This run uses the ASAP7 PDK with modified .lib files. The gates' delay, capacitance and power values were changed, so the results differ from those of the original ASAP7. The other PDK files (.lef, .gds, wire RC) are unchanged.

**config.mk**
```make
export PLATFORM = asap7
export DESIGN_NAME = cpu_ctrl_fsm
export DESIGN_NICKNAME = d
export VERILOG_FILES = /design/src/rtl/cpu_ctrl_fsm.sv
export SDC_FILE = /design/constraint.sdc
export NUM_CORES = 1
export LEC_CHECK = 0
export ABC_CLOCK_PERIOD_IN_PS = 809
export BUFFER_PORTS_ARGS = -buffer_cell BUFx2_ASAP7_75t_R
export CAP_MARGIN = 5
export CORE_AREA = 1 1 8.9 9.1
export CORNER = TC
export DETAILED_ROUTE_END_ITERATION = 7
export DIE_AREA = 0 0 9.9 10.1
export PLACE_DENSITY_LB_ADDON = 0.12
export SETUP_SLACK_MARGIN = 50.0
export SLEW_MARGIN = 0
export SYNTH_ARGS = -nofsm -noshare
export SYNTH_HDL_FRONTEND = slang
export SYNTH_SLANG_ARGS = --single-unit
export TC_NLDM_LIB_FILES = /design/modified/asap7sc7p5t_AO_RVT_TT_nldm_211120.lib /design/modified/asap7sc7p5t_INVBUF_RVT_TT_nldm_220122.lib /design/modified/asap7sc7p5t_OA_RVT_TT_nldm_211120.lib /design/modified/asap7sc7p5t_SIMPLE_RVT_TT_nldm_211120.lib /design/modified/asap7sc7p5t_SEQ_RVT_TT_nldm_220123.lib
```
**constraint.sdc**
```tcl
# times in ps, capacitances in fF
create_clock -name clk -period 809 [get_ports clk]
set_input_delay 121.35 -clock clk [delete_from_list [all_inputs] [get_ports clk]]
set_output_delay 121.35 -clock clk [all_outputs]
set_load 1 [all_outputs]
```
**src/rtl/cpu_ctrl_fsm.sv**
```systemverilog
// Multi-cycle control unit for the accumulator datapath: fetch/decode/execute
// sequencing, memory write strobe and the multiply-by-two handshake.
module cpu_ctrl_fsm #(
    parameter int unsigned MUL_TIMEOUT = 16
) (
    input  logic       clk,
    input  logic       rst,
    input  logic       run,
    input  logic [7:0] opcode,
    input  logic       zflag,
    input  logic       mullDone,
    output logic       muxPC,
    output logic       muxMAR,
    output logic       muxACC,
    output logic       loadPC,
    output logic       loadMAR,
    output logic       loadMDR,
    output logic       loadIR,
    output logic       loadACC,
    output logic       opALU,
    output logic       mullACC,
    output logic       mem_we,
    output logic       halted,
    output logic [1:0] err
);
    // state | meaning
    // IDLE  | waiting for run
    // F1    | MAR <= PC
    // F2    | MDR <= mem[MAR]
    // F3    | IR <= MDR, PC <= PC+1
    // DEC   | decode live opcode, latch it
    // EA    | MAR <= IR[15:8]
    // RD    | MDR <= mem[MAR]
    // EX    | ACC load / add / sub
    // WR    | mem[MAR] <= ACC
    // JMP   | PC <= IR
    // MUL   | multiply request, bounded wait for mullDone
    // HALT  | stopped until rst
    typedef enum logic [3:0] {
        S_IDLE, S_F1, S_F2, S_F3, S_DEC, S_EA, S_RD, S_EX, S_WR, S_JMP, S_MUL, S_HALT
    } state_t;

    localparam logic [7:0] OP_NOP   = 8'h00;
    localparam logic [7:0] OP_LOAD  = 8'h01;
    localparam logic [7:0] OP_STORE = 8'h02;
    localparam logic [7:0] OP_ADD   = 8'h03;
    localparam logic [7:0] OP_SUB   = 8'h04;
    localparam logic [7:0] OP_JMP   = 8'h05;
    localparam logic [7:0] OP_JZ    = 8'h06;
    localparam logic [7:0] OP_MUL2  = 8'h07;
    localparam logic [7:0] OP_HALT  = 8'hFF;

    localparam logic [1:0] ERR_NONE    = 2'b00;
    localparam logic [1:0] ERR_ILLEGAL = 2'b01;
    localparam logic [1:0] ERR_MUL_TO  = 2'b10;

    localparam logic [7:0] MUL_LAST = 8'(MUL_TIMEOUT - 1);

    state_t     state_q, state_d;
    logic [7:0] op_q, op_d;
    logic [7:0] cnt_q, cnt_d;
    logic [1:0] err_q, err_d;

    always_ff @(posedge clk or posedge rst) begin
        if (rst) begin
            state_q <= S_IDLE;
            op_q    <= OP_NOP;
            cnt_q   <= 8'd0;
            err_q   <= ERR_NONE;
        end else begin
            state_q <= state_d;
            op_q    <= op_d;
            cnt_q   <= cnt_d;
            err_q   <= err_d;
        end
    end

    always_comb begin
        state_d = state_q;
        op_d    = op_q;
        cnt_d   = cnt_q;
        err_d   = err_q;
        case (state_q)
            S_IDLE: if (run) state_d = S_F1;
            S_F1:   state_d = S_F2;
            S_F2:   state_d = S_F3;
            S_F3:   state_d = S_DEC;
            S_DEC: begin
                op_d  = opcode;
                cnt_d = 8'd0;
                case (opcode)
                    OP_NOP:                           state_d = S_F1;
                    OP_LOAD, OP_STORE, OP_ADD, OP_SUB: state_d = S_EA;
                    OP_JMP:                           state_d = S_JMP;
                    OP_JZ:                            state_d = zflag ? S_JMP : S_F1;
                    OP_MUL2:                          state_d = S_MUL;
                    OP_HALT:                          state_d = S_HALT;
                    default: begin
                        state_d = S_HALT;
                        err_d   = ERR_ILLEGAL;
                    end
                endcase
            end
            S_EA:  state_d = (op_q == OP_STORE) ? S_WR : S_RD;
            S_RD:  state_d = S_EX;
            S_EX:  state_d = S_F1;
            S_WR:  state_d = S_F1;
            S_JMP: state_d = S_F1;
            S_MUL: begin
                // mullDone wins even on the final allowed cycle
                if (mullDone) begin
                    state_d = S_F1;
                end else if (cnt_q == MUL_LAST) begin
                    state_d = S_HALT;
                    err_d   = ERR_MUL_TO;
                end else begin
                    cnt_d = cnt_q + 8'd1;
                end
            end
            S_HALT:  state_d = S_HALT;
            default: state_d = S_IDLE;
        endcase
    end

    always_comb begin
        muxPC   = 1'b0;
        muxMAR  = 1'b0;
        muxACC  = 1'b0;
        loadPC  = 1'b0;
        loadMAR = 1'b0;
        loadMDR = 1'b0;
        loadIR  = 1'b0;
        loadACC = 1'b0;
        opALU   = 1'b0;
        mullACC = 1'b0;
        mem_we  = 1'b0;
        halted  = 1'b0;
        case (state_q)
            S_F1: begin
                loadMAR = 1'b1;
                muxMAR  = 1'b1;
            end
            S_F2: loadMDR = 1'b1;
            S_F3: begin
                loadIR = 1'b1;
                loadPC = 1'b1;
            end
            S_EA: loadMAR = 1'b1;
            S_RD: loadMDR = 1'b1;
            S_EX: begin
                loadACC = 1'b1;
                muxACC  = (op_q == OP_LOAD);
                opALU   = (op_q == OP_SUB);
            end
            S_WR: mem_we = 1'b1;
            S_JMP: begin
                loadPC = 1'b1;
                muxPC  = 1'b1;
            end
            S_MUL:  mullACC = 1'b1;
            S_HALT: halted  = 1'b1;
            default: ;
        endcase
    end

    assign err = err_q;

endmodule

```
**asap7_excerpts/config.mk**
```make
# From asap7/config.mk (excerpt)
# A value set with ?= is a default, which the design's own settings replace.
export DONT_USE_CELLS          = *x1p*_ASAP7* *xp*_ASAP7*
export DONT_USE_CELLS          += SDF* ICG*
export PLACE_DENSITY ?= 0.60
export MIN_ROUTING_LAYER       ?= M2
export MIN_CLK_ROUTING_LAYER   ?= M4
export MAX_ROUTING_LAYER       ?= M7
```
**asap7_excerpts/tech.lef**
```lef
# From asap7/lef/asap7_tech_1x_201209.lef (excerpt)
LAYER M2
  TYPE ROUTING ;
  DIRECTION HORIZONTAL ;
  WIDTH 0.018 ;
  PITCH 0.045 0.036 ;
END M2
LAYER M3
  TYPE ROUTING ;
  DIRECTION VERTICAL ;
  PITCH 0.036 ;
  WIDTH 0.018 ;
END M3
LAYER M4
  TYPE ROUTING ;
  DIRECTION HORIZONTAL ;
  PITCH 0.048 ;
  WIDTH 0.024 ;
END M4
LAYER M5
  TYPE ROUTING ;
  DIRECTION VERTICAL ;
  PITCH 0.048 ;
  WIDTH 0.024 ;
END M5
LAYER M6
  TYPE ROUTING ;
  DIRECTION HORIZONTAL ;
  PITCH 0.064 ;
  WIDTH 0.032 ;
END M6
LAYER M7
  TYPE ROUTING ;
  DIRECTION VERTICAL ;
  PITCH 0.064 ;
  WIDTH 0.032 ;
  TYPE ROUTING ;
  DIRECTION VERTICAL ;
END M7
# From asap7/lef/asap7sc7p5t_28_R_1x_220121a.lef (excerpt)
SITE asap7sc7p5t
  CLASS CORE ;
  SIZE 0.054 BY 0.270 ;
END asap7sc7p5t
```
**asap7_excerpts/setRC.tcl**
```tcl
# From asap7/setRC.tcl (excerpt)
# Resistance in kohm and capacitance in fF, per um of wire. Final timing uses extracted values instead.
set_layer_rc -layer M2 -resistance 4.62311E-02 -capacitance 1.84542E-01
set_layer_rc -layer M3 -resistance 3.63251E-02 -capacitance 1.53955E-01
set_layer_rc -layer M4 -resistance 2.03083E-02 -capacitance 1.89434E-01
set_layer_rc -layer M5 -resistance 1.93005E-02 -capacitance 1.71593E-01
set_layer_rc -layer M6 -resistance 1.18619E-02 -capacitance 1.76146E-01
set_layer_rc -layer M7 -resistance 1.25311E-02 -capacitance 1.47030E-01
set_wire_rc -signal -resistance 3.23151E-02 -capacitance 1.73323E-01
set_wire_rc -clock -resistance 5.13971E-02 -capacitance 1.44549E-01
```
**asap7_excerpts/modified/cells.lib**
```liberty
/* modified .lib (not the original values) */
/* An excerpt, not the whole library; the values are the modified ones that the flow read. Cells:
   for some kinds of gate, the type with the most total area after synthesis. Some cells of the
   worst setup path after layout are included. Delay tables are given for some arcs of that path,
   cut to the rows and columns near its slews and loads. Further tables are examples, with their
   first few index points only. All files have the units and conditions of the first. Other cells,
   attributes and tables are omitted. */
/* /design/modified/asap7sc7p5t_AO_RVT_TT_nldm_211120.lib (modified) */
library (asap7sc7p5t_AO_RVT_TT_nldm_211120) {
  delay_model : table_lookup;
  capacitive_load_unit (1,ff);
  leakage_power_unit : "1pW";
  time_unit : "1ps";
  voltage_unit : "1V";
  nom_voltage : 0.7;
  lu_table_template (delay_template_7x7_x1) {
    variable_1 : input_net_transition;
    variable_2 : total_output_net_capacitance;
  }
  cell (AO21x1_ASAP7_75t_R) {
    area : 0.08748;
    leakage_power () {
      value : 281.493;
    }
    pin (Y) {
      direction : output;
      function : "(A1 * A2) + (B)";
      timing () {
        related_pin : "A1";
        timing_sense : positive_unate;
        timing_type : combinational;
        cell_rise (delay_template_7x7_x1) {
          index_1 ("5, 10");
          index_2 ("0.72, 1.44");
          values ( \
            "15.1456, 18.1183", \
            "16.152, 19.1233" \
          );
        }
      }
    }
    pin (A1) {
      direction : input;
      capacitance : 0.422579;
      rise_capacitance : 0.422579;
      fall_capacitance : 0.416084;
    }
    pin (A2) {
      direction : input;
      capacitance : 0.433215;
      rise_capacitance : 0.433215;
      fall_capacitance : 0.432904;
    }
    pin (B) {
      direction : input;
      capacitance : 0.43376;
      rise_capacitance : 0.429028;
      fall_capacitance : 0.43376;
    }
  }
}
/* /design/modified/asap7sc7p5t_INVBUF_RVT_TT_nldm_220122.lib (modified) */
library (asap7sc7p5t_INVBUF_RVT_TT_nldm_211120) {
  lu_table_template (delay_template_7x7_x1) {
    variable_1 : input_net_transition;
    variable_2 : total_output_net_capacitance;
  }
  cell (BUFx2_ASAP7_75t_R) {
    area : 0.0729;
    leakage_power () {
      value : 196.453;
    }
    pin (Y) {
      direction : output;
      function : "A";
      timing () {
        related_pin : "A";
        timing_sense : positive_unate;
        timing_type : combinational;
        cell_rise (delay_template_7x7_x1) {
          index_1 ("10, 20, 40");
          index_2 ("1.44, 2.88, 5.76");
          values ( \
            "17.8019, 20.8899, 26.678", \
            "20.8752, 23.9841, 29.643", \
            "25.9714, 29.1776, 34.8955" \
          );
        }
      }
    }
    pin (A) {
      direction : input;
      capacitance : 0.45948;
      rise_capacitance : 0.45948;
      fall_capacitance : 0.459438;
    }
  }
  cell (INVx1_ASAP7_75t_R) {
    area : 0.04374;
    leakage_power () {
      value : 61.9021;
    }
    pin (Y) {
      direction : output;
      function : "!A";
      timing () {
        related_pin : "A";
        timing_sense : negative_unate;
        timing_type : combinational;
        cell_rise (delay_template_7x7_x1) {
          index_1 ("20, 40, 80, 160");
          index_2 ("1.44, 2.88, 5.76");
          values ( \
            "26.262, 36.4031, 55.8269", \
            "35.6016, 48.5661, 68.7345", \
            "48.3721, 66.634, 93.4297", \
            "65.8841, 91.2649, 128.606" \
          );
        }
      }
    }
    pin (A) {
      direction : input;
      capacitance : 0.508341;
      rise_capacitance : 0.508341;
      fall_capacitance : 0.508111;
    }
  }
}
/* /design/modified/asap7sc7p5t_OA_RVT_TT_nldm_211120.lib (modified) */
library (asap7sc7p5t_OA_RVT_TT_nldm_211120) {
  lu_table_template (delay_template_7x7_x1) {
    variable_1 : input_net_transition;
    variable_2 : total_output_net_capacitance;
  }
  cell (OA21x2_ASAP7_75t_R) {
    area : 0.10206;
    leakage_power () {
      value : 300.519;
    }
    pin (Y) {
      direction : output;
      function : "(A1 * B) + (A2 * B)";
      timing () {
        related_pin : "A1";
        timing_sense : positive_unate;
        timing_type : combinational;
        cell_rise (delay_template_7x7_x1) {
          index_1 ("5, 10");
          index_2 ("1.44, 2.88, 5.76");
          values ( \
            "19.5625, 22.9828, 28.9194", \
            "20.973, 24.391, 30.3202" \
          );
        }
      }
    }
    pin (A1) {
      direction : input;
      capacitance : 0.471481;
      rise_capacitance : 0.465073;
      fall_capacitance : 0.471481;
    }
    pin (A2) {
      direction : input;
      capacitance : 0.497157;
      rise_capacitance : 0.496335;
      fall_capacitance : 0.497157;
    }
    pin (B) {
      direction : input;
      capacitance : 0.486756;
      rise_capacitance : 0.486756;
      fall_capacitance : 0.480344;
    }
  }
}
/* /design/modified/asap7sc7p5t_SIMPLE_RVT_TT_nldm_211120.lib (modified) */
library (asap7sc7p5t_SIMPLE_RVT_TT_nldm_211120) {
  lu_table_template (delay_template_7x7_x1) {
    variable_1 : input_net_transition;
    variable_2 : total_output_net_capacitance;
  }
  power_lut_template (power_template_7x7_x1) {
    variable_1 : input_transition_time;
    variable_2 : total_output_net_capacitance;
  }
  cell (AND2x2_ASAP7_75t_R) {
    area : 0.08748;
    pin (Y) {
      direction : output;
      function : "(A * B)";
      timing () {
        related_pin : "A";
        timing_sense : positive_unate;
        timing_type : combinational;
        cell_rise (delay_template_7x7_x1) {
          index_1 ("40, 80");
          index_2 ("1.44, 2.88, 5.76");
          values ( \
            "30.7898, 34.9637, 42.247", \
            "37.0672, 41.4198, 48.7611" \
          );
        }
      }
    }
    pin (A) {
      direction : input;
      capacitance : 0.45916;
      rise_capacitance : 0.45916;
      fall_capacitance : 0.446598;
    }
    pin (B) {
      direction : input;
      capacitance : 0.500006;
      rise_capacitance : 0.499724;
      fall_capacitance : 0.500006;
    }
  }
  cell (AND3x1_ASAP7_75t_R) {
    area : 0.08748;
    leakage_power () {
      value : 109.828;
    }
    pin (Y) {
      direction : output;
      function : "(A * B * C)";
      timing () {
        related_pin : "C";
        timing_sense : positive_unate;
        timing_type : combinational;
        cell_rise (delay_template_7x7_x1) {
          index_1 ("20, 40, 80");
          index_2 ("0.72, 1.44, 2.88");
          values ( \
            "29.6808, 33.9359, 41.2837", \
            "32.989, 37.3485, 44.8067", \
            "38.0557, 42.5066, 50.1036" \
          );
        }
      }
      internal_power () {
        related_pin : "C";
        rise_power (power_template_7x7_x1) {
          index_1 ("5, 10");
          index_2 ("0.72, 1.44");
          values ( \
            "0.140379, 0.146502", \
            "0.135762, 0.141605" \
          );
        }
      }
    }
    pin (A) {
      direction : input;
      capacitance : 0.560267;
      rise_capacitance : 0.559647;
      fall_capacitance : 0.560267;
    }
    pin (B) {
      direction : input;
      capacitance : 0.525364;
      rise_capacitance : 0.525364;
      fall_capacitance : 0.514046;
    }
    pin (C) {
      direction : input;
      capacitance : 0.524675;
      rise_capacitance : 0.524675;
      fall_capacitance : 0.512313;
    }
  }
  cell (AND5x1_ASAP7_75t_R) {
    area : 0.11664;
    pin (Y) {
      direction : output;
      function : "(A * B * C * D * E)";
      timing () {
        related_pin : "D";
        timing_sense : positive_unate;
        timing_type : combinational;
        cell_rise (delay_template_7x7_x1) {
          index_1 ("10, 20");
          index_2 ("5.76, 11.52, 23.04");
          values ( \
            "69.8144, 96.6392, 148.691", \
            "71.8687, 98.7056, 150.754" \
          );
        }
      }
    }
    pin (A) {
      direction : input;
      capacitance : 0.489681;
      rise_capacitance : 0.487866;
      fall_capacitance : 0.489681;
    }
    pin (B) {
      direction : input;
      capacitance : 0.444279;
      rise_capacitance : 0.444279;
      fall_capacitance : 0.434131;
    }
    pin (C) {
      direction : input;
      capacitance : 0.443397;
      rise_capacitance : 0.443397;
      fall_capacitance : 0.432142;
    }
    pin (D) {
      direction : input;
      capacitance : 0.444764;
      rise_capacitance : 0.444764;
      fall_capacitance : 0.432504;
    }
    pin (E) {
      direction : input;
      capacitance : 0.479773;
      rise_capacitance : 0.479773;
      fall_capacitance : 0.466559;
    }
  }
  cell (NAND2x1_ASAP7_75t_R) {
    area : 0.08748;
    leakage_power () {
      value : 215.316;
    }
    pin (Y) {
      direction : output;
      function : "(!A) + (!B)";
      timing () {
        related_pin : "A";
        timing_sense : negative_unate;
        timing_type : combinational;
        cell_rise (delay_template_7x7_x1) {
          index_1 ("5, 10, 20");
          index_2 ("0.72, 1.44");
          values ( \
            "11.8299, 15.2091", \
            "13.7854, 17.2756", \
            "17.9558, 21.3801" \
          );
        }
      }
      internal_power () {
        related_pin : "B";
        rise_power (power_template_7x7_x1) {
          index_1 ("5, 10, 20");
          index_2 ("0.72, 1.44");
          values ( \
            "0.263697, 0.274187", \
            "0.253323, 0.261542", \
            "0.243061, 0.249314" \
          );
        }
      }
    }
    pin (A) {
      direction : input;
      capacitance : 0.980281;
      rise_capacitance : 0.980281;
      fall_capacitance : 0.944431;
    }
    pin (B) {
      direction : input;
      capacitance : 0.980428;
      rise_capacitance : 0.978955;
      fall_capacitance : 0.980428;
    }
  }
  cell (NOR3x1_ASAP7_75t_R) {
    area : 0.16038;
    leakage_power () {
      value : 203.299;
    }
    pin (Y) {
      direction : output;
      function : "(!A * !B * !C)";
      timing () {
        related_pin : "A";
        timing_sense : negative_unate;
        timing_type : combinational;
        cell_rise (delay_template_7x7_x1) {
          index_1 ("5, 10, 20");
          index_2 ("0.72, 1.44, 2.88");
          values ( \
            "13.012, 17.2546, 25.4957", \
            "14.9243, 19.2846, 27.4645", \
            "18.3278, 23.3421, 31.5569" \
          );
        }
      }
    }
    pin (A) {
      direction : input;
      capacitance : 1.34216;
      rise_capacitance : 1.34216;
      fall_capacitance : 1.33902;
    }
    pin (B) {
      direction : input;
      capacitance : 1.30377;
      rise_capacitance : 1.25151;
      fall_capacitance : 1.30377;
    }
    pin (C) {
      direction : input;
      capacitance : 1.2599;
      rise_capacitance : 1.20212;
      fall_capacitance : 1.2599;
    }
  }
  cell (OR3x1_ASAP7_75t_R) {
    area : 0.08748;
    leakage_power () {
      value : 224.245;
    }
    pin (Y) {
      direction : output;
      function : "(A) + (B) + (C)";
      timing () {
        related_pin : "A";
        timing_sense : positive_unate;
        timing_type : combinational;
        cell_rise (delay_template_7x7_x1) {
          index_1 ("5, 10, 20");
          index_2 ("0.72, 1.44");
          values ( \
            "20.4892, 25.2021", \
            "23.0698, 27.7737", \
            "27.4973, 32.2126" \
          );
        }
      }
    }
    pin (A) {
      direction : input;
      capacitance : 0.502783;
      rise_capacitance : 0.502783;
      fall_capacitance : 0.501;
    }
    pin (B) {
      direction : input;
      capacitance : 0.470103;
      rise_capacitance : 0.460482;
      fall_capacitance : 0.470103;
    }
    pin (C) {
      direction : input;
      capacitance : 0.470346;
      rise_capacitance : 0.459827;
      fall_capacitance : 0.470346;
    }
  }
  cell (TIEHIx1_ASAP7_75t_R) {
    area : 0.04374;
    leakage_power () {
      value : 1.30648;
    }
    pin (H) {
      direction : output;
      function : "1";
    }
  }
  cell (XNOR2x2_ASAP7_75t_R) {
    area : 0.16038;
    leakage_power () {
      value : 373.728;
    }
    pin (Y) {
      direction : output;
      function : "(A * B) + (!A * !B)";
      timing () {
        related_pin : "A";
        timing_sense : positive_unate;
        timing_type : combinational;
        when : "B";
        cell_rise (delay_template_7x7_x1) {
          index_1 ("5, 10, 20");
          index_2 ("1.44, 2.88, 5.76");
          values ( \
            "37.5381, 43.8732, 54.7525", \
            "39.5173, 45.8516, 56.7331", \
            "43.371, 49.6843, 60.5254" \
          );
        }
      }
    }
    pin (A) {
      direction : input;
      capacitance : 0.739218;
      rise_capacitance : 0.735979;
      fall_capacitance : 0.739218;
    }
    pin (B) {
      direction : input;
      capacitance : 0.714664;
      rise_capacitance : 0.714664;
      fall_capacitance : 0.635185;
    }
  }
}
/* /design/modified/asap7sc7p5t_SEQ_RVT_TT_nldm_220123.lib (modified) */
library (asap7sc7p5t_SEQ_RVT_TT_nldm_220123) {
  lu_table_template (delay_template_7x7) {
    variable_1 : input_net_transition;
    variable_2 : total_output_net_capacitance;
  }
  power_lut_template (passive_power_template_7x1) {
    variable_1 : input_transition_time;
  }
  cell (DFFASRHQNx1_ASAP7_75t_R) {
    area : 0.37908;
    leakage_power () {
      value : 346.266;
    }
    pin (QN) {
      direction : output;
      function : "IQN";
      timing () {
        related_pin : "CLK";
        timing_sense : non_unate;
        timing_type : rising_edge;
        cell_fall (delay_template_7x7) {
          index_1 ("40, 80");
          index_2 ("2.88, 5.76, 11.52, 23.04");
          values ( \
            "75.6347, 88.6671, 109.655, 147.236", \
            "83.6089, 96.6449, 117.636, 155.227" \
          );
        }
      }
    }
    pin (CLK) {
      direction : input;
      capacitance : 0.449012;
      rise_capacitance : 0.449012;
      fall_capacitance : 0.447263;
      internal_power () {
        when : "(!D * !RESETN * !SETN * !QN)";
        rise_power (passive_power_template_7x1) {
          index_1 ("5, 10");
          values ( \
            "0.456594, 0.451625" \
          );
        }
      }
    }
    pin (D) {
      direction : input;
      capacitance : 0.544829;
      rise_capacitance : 0.544829;
      fall_capacitance : 0.541992;
    }
    pin (RESETN) {
      direction : input;
      capacitance : 0.717596;
      rise_capacitance : 0.717596;
      fall_capacitance : 0.715204;
    }
    pin (SETN) {
      direction : input;
      capacitance : 1.04707;
      rise_capacitance : 1.04492;
      fall_capacitance : 1.04707;
    }
    ff (IQN,IQNN) {
      clear : "!SETN";
      clocked_on : "CLK";
      next_state : "!D";
      preset : "!RESETN";
    }
  }
}
```
# results with the modified .lib
# Use of the excerpt's cells after synthesis
# synth_cells_by_type
cell_type	count	total_area_um2
DFFASRHQNx1	22	8.340
AND3x1	17	1.487
NAND2x1	13	1.137
OA21x2	10	1.021
BUFx2	12	0.875
AND5x1	7	0.816
OR3x1	9	0.787
AND2x2	8	0.700
INVx1	16	0.700
AO21x1	6	0.525
NOR3x1	3	0.481
XNOR2x2	1	0.160
TIEHIx1	1	0.044
types not in the excerpt (18)	37	4.709
all cells	162	21.783

# Cell delays on the worst setup path of the routed design
# Extracted parasitics: loads include the wires, and delays are computed at the effective capacitance, not at the whole load.
# layout_launch
path_type	register to output
launch_clk_at_ps	46.7
# layout_arcs
cell_type	pins	edge_in_out	input_wire_delay_ps	input_transition_ps	fanout	load_cap_fF	cell_delay_ps	t_out_ps
DFFASRHQNx1	CLK -> QN	rise -> fall	0.0	40.2	14	8.75	98.5	145.2
INVx1	A -> Y	fall -> rise	0.5	78.2	4	2.18	56.9	202.6
AND2x2	A -> Y	rise -> rise	0.1	67.2	2	1.31	34.6	237.3
AND5x1	D -> Y	rise -> rise	0.2	14.9	2	1.49	50.9	288.4
AND3x1	C -> Y	rise -> rise	0.2	27.5	1	0.65	30.5	319.1
BUFx2	A -> Y	rise -> rise	0.1	14.4	1	1.18	18.6	337.8
# layout_capture
t_arrival_ps	337.9
required_ps	687.7
path_slack_ps	349.8

# results with the modified .lib
==> impl_metrics.toml <==
[critical_path]
reg2reg_depth = 4
cp_data_arrival_time_ps = 338
worst_setup_path_start_kind = "flip-flop"
r2r_end = "cnt_q[7]"
worstSetupPathType = "flip-flop to primary output"
cp_cell_sequence = "INVx1, AND2x2, AND5x1, AND3x1, BUFx2"
r2r_setup_slack_ps = 353
required_ps = 688
timing.rr.start = "state_q[3]"
cp-end-kind = "primary output"
max_stage_delay_ps = 98
cp_slowest_cell = "DFFASRHQNx1"
critPathMaxFanout = 14

[routing]
wl_m3_um = 228
via_count = 1706
totalWireLength_um = 460
drc = 0
first_iter_violations = 43
m2_length_um = 183
drt-pass1-iter-count = 2
viasPerCell = 6.59
ant_nets = 0
wl_per_cell_um = 1.78
dr_wl_m4_um = 36

[pwr]
p_int_mw = 0.132
power_mw = 0.190
switching_share_pct = 30.3
seqPwrFrac_pct = 49.0
powerDensity_nw_per_um2 = 7400
p_leak_nw = 27.6
power_frac_comb_pct = 42.6
power.switching_mw = 0.0576
peakVddDrop_mv = 1.08
pwr-share-clk_pct = 8.4

[clocking]
clockRootBuffer = "BUFx2"
clkTransAtPathRegs_ps = 40
cts-buffers-inserted = 3
tritoncts = "built"
clockBufferDepth = 2
clk_latency_ps = 47
cts.sinks = 22
postCtsSetupRepairBufs = 0
hold_buffers = 0
h-tree-depth = 1
post_cts_resized = 0

[sta]
fin_hold_ws_ps = 57.9
post-route-min-period_ps = 459
rsz0062_at_grt = "false"
finClkSkew_ps = 6.27
setup_viol = 0
hold_viol_final = 0
fin_setup_tns_ps = 0
slew_violations = 0
post-route-period-util_pct = 56.8
worstMarginPinSlew_ps = 259
setup_slack_ps = 350
slew_headroom_pct = 18.9
max_freq_ghz = 2.18

[finish]
nets = 215
drive_above_1_share_pct = 31.3
design_area_um2 = 25.7
syn_to_final_growth_pct = 17.8
diodes = 0
fillCellCount = 309

[synth]
ys_seq_area_share_pct = 38.3
synth_top_area_cell = "DFFASRHQNx1"
synth.most_common_cell = "DFFASRHQNx1"
yosysWarnings = 1
synth-main-ff-cell = "DFFASRHQNx1"
ys_seq_elements = 22
netlist.area_leader.share_pct = 38.3
syn_avg_cell_area_um2 = 0.134
async_flop_share_pct = 100
yosys-top-cells-area = "DFFASRHQNx1 (38%), AND3x1 (6.8%), NAND2x1 (5.2%)"
ys_types = 31
synth_commonest_cells = "DFFASRHQNx1 (22), AND3x1 (17), INVx1 (16)"
synthesis.area_um2 = 21.8
netlist_instances = 162

[hold_path]
min_from = "err[1]"
min_path_type = "flip-flop to flip-flop"
hold_depth = 1
hold_path_end = "err[1]"

[floorplan]
coreArea_um2 = 61.3
die_w_um = 9.90
initial_core_util_pct = 35.5
io_pins = 27
die-area_um2 = 100
row_count = 29
die-height_um = 10.1

[grt]
grt_overflow = 0
track_usage_pct = 5.78
grt_pass1_wl_um = 737
grt_pass1_vias = 1537
grt_max_degree = 23

[placed_design]
io_buffer_count = 26
post-place-ws_ps = 366
dpl_cell_area_um2 = 25.4
place_congestion = 0.533
dp_hpwl_um = 351

[job]
drv_cap = 0

[status]
status = "finished, final reports clean"
power by group through the flow:
stage	Sequential [mW]	Clock, mW	Combinational, mW
after global placement	0.0948	0	0.0804
after CTS	0.0928	0.0166	0.0810
after detailed placement	0.0949	0	0.0807
after global routing	0.0944	0.0173	0.0848
after floorplan	0.0862	0	0.0800
final	0.0930	0.0160	0.0808
worst max path at each step:
stage	from	to	slack, ps	cells past startpoint
floorplan	state_q[2]	muxACC	481	4
global placement	state_q[3]	cnt_q[7]	376	4
detailed placement	state_q[3]	cnt_q[7]	366	4
CTS	state_q[2]	opALU	352	5
global route	state_q[3]	cnt_q[7]	333	4
finish	state_q[2]	opALU	350	5
kinds of logic (layout without fill, tap and decap cells):
group                  Yosys count  in the layout  synth area share, %
AO/OA/AOI/OAI                   35             35                 20.1
XOR/XNOR                         2              2                 1.47
AND/OR/NAND/NOR                 73             73                 32.0
buffers and inverters           29             47                 7.90
other                            1             22                0.201
flip-flops                      22             22                 38.3
per-layer routing:
metal  global-route usage (%)  part of all wire [%]
M7                          0                     0
M6                          0                     0
M5                       1.51                   2.4
M4                       1.78                   7.8
M3                       11.6                    50
M2                       13.2                    40
cells in the final DEF (no fill, tap or decap), types with 5 or more instances in the layout:
cell type / instances
NAND2x1: 13
AND5x1: 7
AND3x1: 17
OR3x1: 9
DFFASRHQNx1: 22
OA21x2: 10
OA211x2: 5
TIEHIx1: 22
INVx1: 16
AO21x1: 6
AND2x2: 8
BUFx2: 29
final cells by class:
class / count / area (µm²) / share of cell area [%]
clock inverters: 1 / 0.0875 / 0.341
well taps: 58 / 1.69 / 6.59
flip-flops and latches: 22 / 8.34 / 32.5
repair buffers: 27 / 1.98 / 7.73
multi-input cells: 110 / 11.7 / 45.5
clock buffers: 3 / 0.219 / 0.852
tie cells: 22 / 0.962 / 3.75
inverters: 16 / 0.700 / 2.73
per-stage QoR:
step                cells  util (%)
CTS                   259      41.9
detailed placement    255      41.4
finish                259      41.9
floorplan             183         -
global route          259      41.9
global placement      255      41.4
state kept, by name, indices dropped and copies added, names as in the netlist:
| register | flops |
|---|---|
| cnt_q | 8 |
| op_q | 8 |
| state_q | 4 |
| err | 2 |
worst max-delay path, delay by kind of cell, from the launching register on:
family | cells | cell delay, ps
AND/OR/NAND/NOR | 3 | 116
flip-flops | 1 | 98
buffers and inverters | 2 | 76
Note: power is estimated with default switching activity, not from simulation.
